**config.mk**
```make
export PLATFORM = ihp-sg13g2
export DESIGN_NAME = cordic_sched
export DESIGN_NICKNAME = d
export VERILOG_FILES = /design/src/rtl/cordic_sched.sv
export SDC_FILE = /design/constraint.sdc
export NUM_CORES = 1
export LEC_CHECK = 0
export BUFFER_PORTS_ARGS = -buffer_cell sg13g2_buf_2
export CORE_MARGIN = 25
export CORE_UTILIZATION = 54
export CTS_CLUSTER_DIAMETER = 30
export DETAILED_ROUTE_END_ITERATION = 6
export HOLD_SLACK_MARGIN = 0.05
export PLACE_DENSITY = 0.76
export SLEW_MARGIN = 40
export SYNTH_ARGS = -nofsm -noshare
export SYNTH_HDL_FRONTEND = slang
export SYNTH_SLANG_ARGS = --single-unit
```
**constraint.sdc**
```tcl
create_clock -name clk -period 2.9 [get_ports clk]
set_input_delay 0 -clock clk [delete_from_list [all_inputs] [get_ports clk]]
set_output_delay 0 -clock clk [all_outputs]
set_load 0.02 [all_outputs]
```
**src/rtl/cordic_sched.sv**
```systemverilog
// Sequential CORDIC vectoring engine: two requesters share one iterative core,
// round-robin arbitrated, one micro-rotation per clock, single response port.
module cordic_sched #(
  parameter int ITERS = 12
) (
  input  logic               clk,
  input  logic               reset,
  input  logic               req0_valid,
  input  logic signed [11:0] req0_x,
  input  logic signed [11:0] req0_y,
  output logic               req0_ready,
  input  logic               req1_valid,
  input  logic signed [11:0] req1_x,
  input  logic signed [11:0] req1_y,
  output logic               req1_ready,
  output logic               rsp_valid,
  input  logic               rsp_ready,
  output logic               rsp_id,
  output logic [15:0]        rsp_r,
  output logic [11:0]        rsp_t,
  output logic               busy
);

  localparam int IW = $clog2(ITERS);

  typedef enum logic [1:0] {
    IDLE,
    RUN,
    DONE
  } state_t;

  state_t state, state_nx;

  logic [IW-1:0]      iter;
  logic               rr_ptr;
  logic               id;
  logic signed [15:0] xa, ya;
  logic [11:0]        ta;

  logic               grant;
  logic               accept;
  logic               last;
  logic [11:0]        step;
  logic signed [15:0] xa_neg, ya_neg;
  logic signed [15:0] xa_nx, ya_nx;
  logic [11:0]        ta_nx;

  // rr_ptr only breaks ties; a lone requester always wins
  always_comb begin
    grant = req1_valid;
    if (req0_valid && req1_valid) grant = rr_ptr;
  end

  assign accept     = (state == IDLE) && (req0_valid || req1_valid);
  assign req0_ready = (state == IDLE) && req0_valid && !grant;
  assign req1_ready = (state == IDLE) && req1_valid && grant;
  assign busy       = (state != IDLE);
  assign last       = (iter == IW'(ITERS - 1));

  // 1 << (11 - i) expressed as a right shift to keep the shift amount unsigned
  assign step   = 12'd2048 >> iter;
  assign xa_neg = -xa;
  assign ya_neg = -ya;

  always_comb begin
    xa_nx = xa;
    ya_nx = ya;
    ta_nx = ta;
    if (!ya[15]) begin
      xa_nx = xa + (ya >>> iter);
      ya_nx = ya + (xa_neg >>> iter);
      ta_nx = ta + step;
    end else begin
      xa_nx = xa + (ya_neg >>> iter);
      ya_nx = ya + (xa >>> iter);
      ta_nx = ta - step;
    end
  end

  always_ff @(posedge clk) begin
    if (reset) state <= IDLE;
    else       state <= state_nx;
  end

  always_comb begin
    state_nx = state;
    case (state)
      IDLE:    if (accept)    state_nx = RUN;
      RUN:     if (last)      state_nx = DONE;
      DONE:    if (rsp_ready) state_nx = IDLE;
      default:                state_nx = IDLE;
    endcase
  end

  always_ff @(posedge clk) begin
    if (reset) begin
      iter      <= '0;
      rr_ptr    <= 1'b0;
      id        <= 1'b0;
      xa        <= '0;
      ya        <= '0;
      ta        <= '0;
      rsp_valid <= 1'b0;
      rsp_id    <= 1'b0;
      rsp_r     <= '0;
      rsp_t     <= '0;
    end else begin
      case (state)
        IDLE: begin
          if (accept) begin
            xa     <= grant ? {req1_x, 4'b0} : {req0_x, 4'b0};
            ya     <= grant ? {req1_y, 4'b0} : {req0_y, 4'b0};
            ta     <= '0;
            iter   <= '0;
            id     <= grant;
            rr_ptr <= ~grant;
          end
        end
        RUN: begin
          xa   <= xa_nx;
          ya   <= ya_nx;
          ta   <= ta_nx;
          iter <= iter + IW'(1);
          if (last) begin
            rsp_r     <= xa_nx;
            rsp_t     <= ta_nx;
            rsp_id    <= id;
            rsp_valid <= 1'b1;
          end
        end
        DONE: begin
          if (rsp_ready) rsp_valid <= 1'b0;
        end
        default: ;
      endcase
    end
  end

endmodule

```
==> results.py, run 1 <==
metrics = {
    "timing": {
        "hold_viol_final": 0,
        "timing.fmax_mhz": 280,
        "worstMarginPinSlew_ns": 0.470,
        "final_max_slew_viol_count": 0,
        "clock_skew_ns": 0.0213,
        "setup_slack_ns": -0.673,
        "setup_viol": 30,
        "grt_setup_unrepaired": "yes",
        "finalCriticalPeriod_ns": 3.57,
        "fin_crit_sh": 1.23,
        "drv_fanout": 1,
        "max-slew-margin-rel": 0.813,
    },
    "setup_path": {
        "crit_buf_inv": 8,
        "crit_path_start_kind": "flip-flop",
        "cp_max_fo": 5,
        "crit_type": "flip-flop to flip-flop",
        "slowest_stage": "a221oi_1",
        "cp.arrival_ns": 3.74,
        "critPathCaptureType": "flip-flop",
        "reg2reg_depth": 25,
        "critical_path.most_common_cell": "buf_1",
        "cp.required_ns": 3.07,
        "cp_num_cells": 25,
        "max_stage_delay_ns": 0.27,
        "crit_family": "simple AND/OR/NAND/NOR gates",
    },
    "clock_network": {
        "h-tree-depth": 4,
        "clock_sinks": 82,
        "cts_made_buffers": 17,
        "clk_latency_ns": 0.31,
        "path_clk_slew_ns": 0.03,
        "cts_tree": "built",
        "clock_path_buffers": 2,
        "cts-root-buf": "buf_8",
    },
    "final_layout": {
        "area.growth.synth_to_final_pct": 36.8,
        "diodes": 0,
        "fin_cells": 2041,
        "final_nets": 2082,
        "fillers": 1363,
        "post-route-util": 0.761,
        "drive_gt1_frac": 0.146,
    },
    "global_route": {
        "first_global_vias": 12400,
        "grtUsagemetal2": 0.336,
        "metal3_usage": 0.191,
        "antenna_found_initial": 0,
        "grt_use_metal4": 0.0310,
        "grt_pass1_wl_um": 82800,
        "grt_start_max_net_pins": 17,
        "track_usage": 0.135,
        "top_usage_layer": "Metal2",
        "grt_overflow": 0,
    },
    "placement": {
        "placedCellCount": 1847,
        "gp_congestion": 0.554,
        "dp_hpwl_um": 37500,
        "port_buffers": 85,
        "post-place-ws_ns": -0.372,
    },
    "synthesis": {
        "synth_warnings": 1,
        "synth_area_um2": 17200,
        "synthCells": 1421,
        "ys.flop_type": "dfrbpq_1",
        "yosysSeqAreaShare": 0.233,
        "synth-seq-cells": 82,
        "synth.avg_cell_area_um2": 12.1,
        "synth.distinct_cells": 36,
    },
    "detailed_routing": {
        "drc_errors": 0,
        "drtPass1Iterations": 5,
        "postRouteWirelength_um": 55000,
        "vias": 13500,
        "post_drt_wl_per_cell_um": 26.9,
        "drtAntennaViolNets": 0,
        "via_per_inst": 6.63,
        "dr.first_iter.drc_count": 1490,
    },
    "power_and_ir_drop": {
        "swShare": 0.374,
        "total_power_mw": 6.27,
        "combPwrFrac": 0.521,
        "p_clk_frac": 0.203,
        "vdd_drop_max_uv": 11500,
        "power.switching_mw": 2.34,
        "p_int_mw": 3.92,
        "powerDensity_nw_per_um2": 266,
        "p_seq_frac": 0.276,
        "power.leakage_nw": 638,
    },
    "status": {
        "violations": "max-fanout violations, negative setup slack",
        "run_status": "complete, but fails checks",
    },
    "floorplanning": {
        "die_area_um2": 52300,
        "tap-cell-count": 0,
        "io-pin-count": 86,
        "core_um2": 31000,
        "die_height_um": 229,
        "fp-row-count": 46,
        "initial_utilization": 0.556,
        "die_w_um": 229,
    },
    "hold_path": {
        "worstHoldPathCells": 6,
        "hold_path.class": "input pin to flip-flop",
    },
    "run": {
        "cap_violations": 0,
    },
}
==> worst paths after layout <==
path / startpoint / to / slack [ns]
hold / removal: req0_x[4] / xa[8] / 0.10
setup / recovery: ya[6] / xa[15] / -0.67
hold reg to reg: rsp_t[5] / rsp_t[5] / 0.30
setup reg to reg: ya[6] / xa[15] / -0.67
==> cell usage in the layout (no fill, tap or decap), drive strengths merged, types with 16 or more instances in the layout <==
cell type	n
inv	65
mux2	41
nand4	27
nor3	61
dfrbpq	82
nor2b	16
buf	641
or2	17
a221oi	62
a21oi	107
dlygate4sd3	38
nor4	23
tiehi	82
nand2	150
and2	41
a22oi	46
a21o	21
nand3	45
xnor2	52
o21ai	132
nor2	178
nand2b	43
==> per-layer routing <==
metal	routed length, um	vias to the layer above	share of wire
Metal5	418	-	0.0076
Metal4	8030	55	0.15
Metal3	21500	1218	0.39
Metal2	25000	6060	0.46
Metal1	-	6208	-
==> power groups by stage <==
stage | combinational (mW) | sequential [mW] | clock (mW)
2_1_floorplan | 1.86 | 1.68 | 0
3_3_place_gp | 2.65 | 1.73 | 0
3_5_place_dp | 2.71 | 1.73 | 0
4_1_cts | 2.91 | 1.72 | 1.28
5_1_grt | 3.51 | 1.74 | 1.33
6_report | 3.27 | 1.73 | 1.27
==> tightest hold or removal path, stage by stage <==
cell,delay (ns)
buf_2,0.06
mux2_1,0.12
nor2_1,0.08
nor3_2,0.05
a21oi_1,0.04
nor2_1,0.03
==> stage by stage <==
step	setup TNS (ns)	hold slack [ns]	cell area, um2
finish	-11.38	0.100	23600
global route	-14.78	0.0680	23600
CTS	-3.47	0.0585	23200
detailed placement	-4.69	0.148	20600
global placement	-3.04	0.146	20600
floorplan	0	0.146	17800
==> cell type report <==
cell class | count | area (um2) | area share
clock buffers | 17 | 749 | 0.0318
tie cells | 82 | 595 | 0.0253
clock inverters | 14 | 76.2 | 0.00323
multi-input cells | 1133 | 12000 | 0.508
flip-flops and latches | 82 | 4040 | 0.171
repair buffers | 662 | 5860 | 0.249
inverters | 51 | 279 | 0.0119
==> cells in the mapped netlist (all sizes together), types with 12 or more instances <==
cell	instances	area, um2
or2	17	154
nor3	61	590
mux2	41	744
xor2	15	218
a21o	21	267
nand2b	43	390
or3	14	178
a22oi	46	499
a221oi	62	900
nor2	178	1290
o21ai	132	1200
nor2b	16	149
nand4	27	294
a21oi	107	987
nand3	45	408
xnor2	52	755
nor4	23	316
inv	51	278
or4	12	174
nand2	150	1100
and2	41	372
dfrbpq	82	4020
buf	154	1340
==> cell families after synthesis <==
family                 synth area share
XOR/XNOR                         0.0565
other                          0.000421
AND/OR/NAND/NOR                   0.331
AO/OA/AOI/OAI                     0.224
flip-flops                        0.233
multiplexers                     0.0609
buffers and inverters            0.0941
==> timing repair <==
action	CTS	global route
hold buffers	36	2
resized for setup	51	88
endpoints found under the hold margin	28	1
pin swaps	75	96
endpoints found under the setup margin	21	45
setup buffers	147	59
==> flip-flops by register name, indices dropped and copies added (netlist names), 2 cells and up <==
signal  count
xa         16
state       2
ta         12
rsp_t      12
iter        4
ya         16
rsp_r      16
No activity file was read; power rests on OpenSTA's default activity.
==> run 2: changes to the inputs <==
--- a/config.mk
+++ b/config.mk
@@ -11,6 +11,7 @@
 export CTS_CLUSTER_DIAMETER = 30
 export DETAILED_ROUTE_END_ITERATION = 6
 export HOLD_SLACK_MARGIN = 0.05
+export MAX_ROUTING_LAYER = Metal4
 export PLACE_DENSITY = 0.76
 export SLEW_MARGIN = 40
 export SYNTH_ARGS = -nofsm -noshare
==> run 2 against run 1 <==
The run still ends with max-fanout violations, negative setup slack unresolved. Sequential share of layout area about the same. Combinational power is essentially flat. Global-route usage grew 5.2 points. Maximum frequency decreased by 1.6%. Via count increased by 0.47%. Hold slack lost 0.0074 ns. Count of clock-buffer cells in the layout is the same. Sequential power about the same. First-iteration DRC count down 6.8%. Power grew 0.59%. Largest power group unchanged. Highest routed layer is now Metal4.
==> results.py, run 2 (same netlist as run 1, synthesis figures left out) <==
metrics = {
    "final_layout": {
        "final_common_cell": "buf_1",
        "final_cell_mix": "446 x buf_1, 171 x nor2_1, 158 x buf_2",
        "stdcell_area_um2": 23600,
        "area.growth.synth_to_final_pct": 37.1,
        "drive_gt1_frac": 0.146,
        "largest_registers": "rsp_r x16, xa x16, ya x16",
        "diodes": 0,
        "final_nets": 2092,
    },
    "clock_network": {
        "clk_latency_ns": 0.31,
        "cts_tree": "built",
        "path_clk_slew_ns": 0.03,
        "clock_sinks": 82,
        "cts-root-buf": "buf_8",
        "clock_path_buffers": 2,
        "cts_made_buffers": 17,
        "h-tree-depth": 4,
    },
    "floorplanning": {
        "initial_utilization": 0.556,
        "tap-cell-count": 0,
        "die_height_um": 229,
        "die_area_um2": 52300,
        "die_w_um": 229,
        "fp-row-count": 46,
        "core_um2": 31000,
        "io-pin-count": 86,
    },
    "global_route": {
        "grt_overflow": 0,
        "grt_start_max_net_pins": 17,
        "grt_pass1_wl_um": 83000,
        "track_usage": 0.187,
        "antenna_found_initial": 0,
        "first_global_vias": 12400,
    },
    "detailed_routing": {
        "vias": 13600,
        "drtAntennaViolNets": 0,
        "via_per_inst": 6.63,
        "post_drt_wl_per_cell_um": 27.0,
        "drc_errors": 0,
        "dr.first_iter.drc_count": 1389,
        "drtPass1Iterations": 5,
        "postRouteWirelength_um": 55500,
    },
    "timing": {
        "final_max_slew_viol_count": 0,
        "clock_skew_ns": 0.0165,
        "fin_crit_sh": 1.25,
        "drv_fanout": 1,
        "timing.fmax_mhz": 275,
        "setup_slack_ns": -0.730,
        "hold_viol_final": 0,
        "finalCriticalPeriod_ns": 3.63,
        "setup_tns_ns": -13.77,
        "worstMarginPinSlew_ns": 0.464,
        "setup_viol": 33,
        "grt_setup_unrepaired": "yes",
        "max-slew-margin-rel": 0.815,
    },
    "run": {
        "cap_violations": 0,
    },
    "hold_path": {
        "min_delay_worst_endpoint": "xa[14]",
        "hold_path.class": "input pin to flip-flop",
        "min_from": "req0_x[10]",
        "worstHoldPathCells": 4,
    },
    "setup_path": {
        "critPathCaptureType": "flip-flop",
        "cp.arrival_ns": 3.79,
        "timing.rr.start": "ya[6]",
        "cp.required_ns": 3.06,
        "crit_type": "flip-flop to flip-flop",
        "r2r_end": "xa[14]",
        "reg2reg_depth": 24,
        "cp_max_fo": 8,
        "reg2reg_slack_ns": -0.73,
        "crit_path_start_kind": "flip-flop",
    },
    "placement": {
        "dp_hpwl_um": 37500,
        "gp_congestion": 0.690,
        "port_buffers": 85,
        "place_area_um2": 20600,
    },
    "power_and_ir_drop": {
        "total_power_mw": 6.31,
        "vdd_drop_max_uv": 12600,
        "power.leakage_nw": 635,
        "powerDensity_nw_per_um2": 267,
    },
    "status": {
        "violations": "max-fanout violations, negative setup slack",
        "run_status": "complete, but fails checks",
    },
}
-- run 2: layer usage --
metal	wire, um	vias to the layer above	part of all wire	track usage
Metal1	-	6224	-	-
Metal2	25200	6073	0.46	0.337
Metal3	22100	1308	0.40	0.191
Metal4	8150	0	0.15	0.0315
Metal5	0	-	0	-
-- run 2: area by class of cell --
class | count | area (um2)
multi-input cells | 1133 | 12000
fillers | 1353 | 7350
repair buffers | 672 | 5920
flip-flops and latches | 82 | 4040
clock buffers | 17 | 749
tie cells | 82 | 595
inverters | 51 | 279
clock inverters | 14 | 76.2
-- run 2: how the worst max path moves through the flow --
stage                 start     end  slack (ns)  cells past startpoint
CTS                   xa[3]  ya[15]       -0.26                     19
finish                ya[6]  xa[14]       -0.73                     24
global placement      ya[3]  xa[12]       -0.27                     20
detailed placement    ya[3]  xa[12]       -0.37                     20
global route          ya[6]  xa[15]       -0.79                     23
floorplan           iter[0]  ya[15]      0.0007                     22
-- run 2: worst max-delay path: stages, from the launching register on --
cell	delay, ns
dfrbpq_2	0.20
nor4_2	0.24
and4_2	0.27
buf_8	0.11
a21o_1	0.10
and4_2	0.20
a221oi_1	0.11
o21ai_1	0.21
buf_2	0.14
buf_1	0.08
nand3_1	0.11
nand2_2	0.08
buf_8	0.08
a22oi_1	0.06
buf_2	0.13
nand4_1	0.08
nand4_1	0.27
a221oi_1	0.30
or3_1	0.18
buf_1	0.10
buf_1	0.07
a221oi_1	0.04
nor2_2	0.10
mux2_1	0.17
o21ai_1	0.05
-- run 2: repair_timing --
action,4_1_cts,5_1_grt
endpoints found under the setup margin,21,45
setup buffers,147,57
hold buffers,36,2
gates resized for setup,51,86
hold endpoints to repair,28,1
pin swaps,75,95
-- run 2: metrics by stage --
step | hold WS, ns | cells | setup slack, ns | util
final | 0.0929 | 2051 | -0.730 | 0.763
after global routing | 0.0711 | 2051 | -0.790 | 0.763
after CTS | 0.0585 | 2054 | -0.258 | 0.750
after floorplan | 0.146 | 1502 | 0.000689 | -
after detailed placement | 0.148 | 1847 | -0.372 | 0.664
after global placement | 0.146 | 1847 | -0.268 | 0.664
-- run 2: power breakdown --
group / switching, mW / total (mW) / internal (mW)
logic: 1.87 / 3.30 / 1.42
registers: 0.0736 / 1.73 / 1.66
clock network: 0.436 / 1.28 / 0.841
total: 2.38 / 6.31 / 3.92
==> run 3: changes to the inputs <==
--- a/config.mk
+++ b/config.mk
@@ -13,6 +13,7 @@
 export HOLD_SLACK_MARGIN = 0.05
 export MAX_ROUTING_LAYER = Metal4
 export PLACE_DENSITY = 0.76
+export SKIP_CTS_REPAIR_TIMING = 1
 export SLEW_MARGIN = 40
 export SYNTH_ARGS = -nofsm -noshare
 export SYNTH_HDL_FRONTEND = slang
==> run 3 against run 2 <==
Sequential share of layout area rose by 0.75 points. Power fell by 5.0%. Critical endpoint is now ya[15]. Sequential power barely moved. Largest cell class unchanged. Combinational power fell by 9.4%. Flip-flop and latch count did not move. Hold slack got worse by 0.039 ns. The run still ends with max-fanout violations, negative setup slack unresolved. Count of clock-buffer cells in the layout did not move. Largest power group unchanged.
==> results.py, run 3 (same netlist as run 1, synthesis figures left out) <==
metrics = {
    "timing": {
        "grt_setup_unrepaired": "yes",
        "clock_skew_ns": 0.0180,
        "fin_crit_sh": 1.14,
        "hold_viol_final": 0,
        "drv_fanout": 1,
        "worstMarginPinSlew_ns": 0.469,
        "setup_viol": 20,
        "setup_tns_ns": -5.28,
        "final_max_slew_viol_count": 0,
        "setup_slack_ns": -0.393,
        "finalCriticalPeriod_ns": 3.29,
        "max-slew-margin-rel": 0.813,
        "timing.fmax_mhz": 304,
    },
    "setup_path": {
        "critical_path.most_common_cell": "a221oi_1",
        "cp_max_fo": 7,
        "path_cells": "nor4_2, buf_2, a221oi_1, a221oi_1, nand2b_1, nand3_1, a221oi_1, buf_1, nand4_1, nand4_1, a21oi_2, or3_1, a221oi_1, buf_2, nor4_2, or4_1, a221oi_1, o21ai_1, xnor2_1, a221oi_1",
        "crit_family": "compound AO/OA/AOI/OAI gates",
        "crit_path_start_kind": "flip-flop",
        "timing.rr.start": "xa[3]",
        "critPathCaptureType": "flip-flop",
        "max_stage_delay_ns": 0.29,
        "cp.required_ns": 3.05,
        "r2r_end": "ya[15]",
        "reg2reg_slack_ns": -0.39,
        "cp.arrival_ns": 3.44,
        "crit_buf_inv": 3,
        "reg2reg_depth": 20,
        "slowest_stage": "or4_1",
        "crit_type": "flip-flop to flip-flop",
    },
    "detailed_routing": {
        "postRouteWirelength_um": 48000,
        "vias": 12400,
        "drc_errors": 0,
        "drtPass1Iterations": 5,
        "via_per_inst": 6.32,
        "post_drt_wl_per_cell_um": 24.6,
        "dr.first_iter.drc_count": 1177,
        "drtAntennaViolNets": 0,
    },
    "final_layout": {
        "largest_registers": "rsp_r x16, xa x16, ya x16",
        "final_nets": 1994,
        "drive_gt1_frac": 0.119,
        "diodes": 0,
        "area.growth.synth_to_final_pct": 31.2,
        "final_cell_mix": "386 x buf_1, 174 x nor2_1, 146 x nand2_1",
        "final_common_cell": "buf_1",
    },
    "placement": {
        "gp_congestion": 0.690,
        "port_buffers": 85,
        "dp_hpwl_um": 37500,
        "post-place-ws_ns": -0.372,
    },
    "global_route": {
        "grt_overflow": 0,
        "first_global_vias": 10900,
        "grt_pass1_wl_um": 70800,
        "antenna_found_initial": 0,
        "grt_start_max_net_pins": 17,
        "track_usage": 0.158,
    },
    "hold_path": {
        "worstHoldPathCells": 4,
        "hold_path.class": "input pin to flip-flop",
        "min_from": "req0_x[9]",
        "min_delay_worst_endpoint": "xa[13]",
    },
    "clock_network": {
        "clock_sinks": 82,
        "clock_path_buffers": 2,
        "clk_latency_ns": 0.31,
        "path_clk_slew_ns": 0.03,
        "cts_made_buffers": 17,
        "cts-root-buf": "buf_8",
        "h-tree-depth": 4,
        "cts_tree": "built",
    },
    "power_and_ir_drop": {
        "combPwrFrac": 0.500,
        "swShare": 0.362,
        "power.switching_mw": 2.17,
        "power.leakage_nw": 671,
        "vdd_drop_max_uv": 7970,
        "powerDensity_nw_per_um2": 265,
        "p_int_mw": 3.82,
        "p_seq_frac": 0.288,
        "p_clk_frac": 0.212,
    },
    "floorplanning": {
        "die_area_um2": 52300,
        "tap-cell-count": 0,
        "core_um2": 31000,
        "io-pin-count": 86,
        "die_height_um": 229,
        "fp-row-count": 46,
        "initial_utilization": 0.556,
        "die_w_um": 229,
    },
    "status": {
        "violations": "max-fanout violations, negative setup slack",
        "run_status": "complete, but fails checks",
    },
    "run": {
        "cap_violations": 0,
    },
}
run 3: worst register-to-register path, stage by stage (launching register included):
cell,delay [ns]
dfrbpq_2,0.19
nor4_2,0.23
buf_2,0.18
a221oi_1,0.10
a221oi_1,0.21
nand2b_1,0.12
nand3_1,0.11
a221oi_1,0.24
buf_1,0.13
nand4_1,0.10
nand4_1,0.12
a21oi_2,0.08
or3_1,0.15
a221oi_1,0.15
buf_2,0.13
nor4_2,0.04
or4_1,0.29
a221oi_1,0.19
o21ai_1,0.10
xnor2_1,0.11
a221oi_1,0.16
run 3: worst max-delay path by stage:
stage	from	to	slack, ns	cells past startpoint
3_5_place_dp	ya[3]	xa[12]	-0.37	20
4_1_cts	ya[3]	xa[12]	-0.43	20
5_1_grt	xa[6]	ya[15]	-0.62	21
3_3_place_gp	ya[3]	xa[12]	-0.27	20
2_1_floorplan	iter[0]	ya[15]	0.0007	22
6_report	xa[3]	ya[15]	-0.39	20
run 3: area by class of cell:
type | instances | area, um2
Tie cell | 82 | 595
Fill cell | 1488 | 8380
Sequential cell | 82 | 4030
Multi-Input combinational cell | 1133 | 11800
Clock inverter | 14 | 76.2
Inverter | 51 | 279
Timing Repair Buffer | 574 | 5070
Clock buffer | 17 | 749
run 3: metal layers:
metal   vias to the layer above  track usage  routed length (um)
Metal2                     5609        0.286               23600
Metal3                      722        0.177               20300
Metal1                     6019            -                   -
Metal4                        0      0.00363                4190
Metal5                        -            -                   0
run 3: power groups by stage:
stage | Clock (mW) | Sequential, mW | Combinational, mW
floorplan | 0 | 1.68 | 1.86
global placement | 0 | 1.73 | 2.65
detailed placement | 0 | 1.73 | 2.71
CTS | 1.28 | 1.72 | 2.73
global route | 1.33 | 1.73 | 3.24
finish | 1.27 | 1.73 | 2.99
run 3: metrics by stage:
step	util	power (mW)	std cells	cell area (um2)	hold WS, ns
2_1_floorplan	-	3.55	1502	17800	0.146
3_3_place_gp	0.664	4.38	1847	20600	0.146
3_5_place_dp	0.664	4.44	1847	20600	0.148
4_1_cts	0.690	5.73	1878	21400	-0.182
5_1_grt	0.729	6.31	1953	22600	0.0587
6_report	0.729	5.99	1953	22600	0.0541
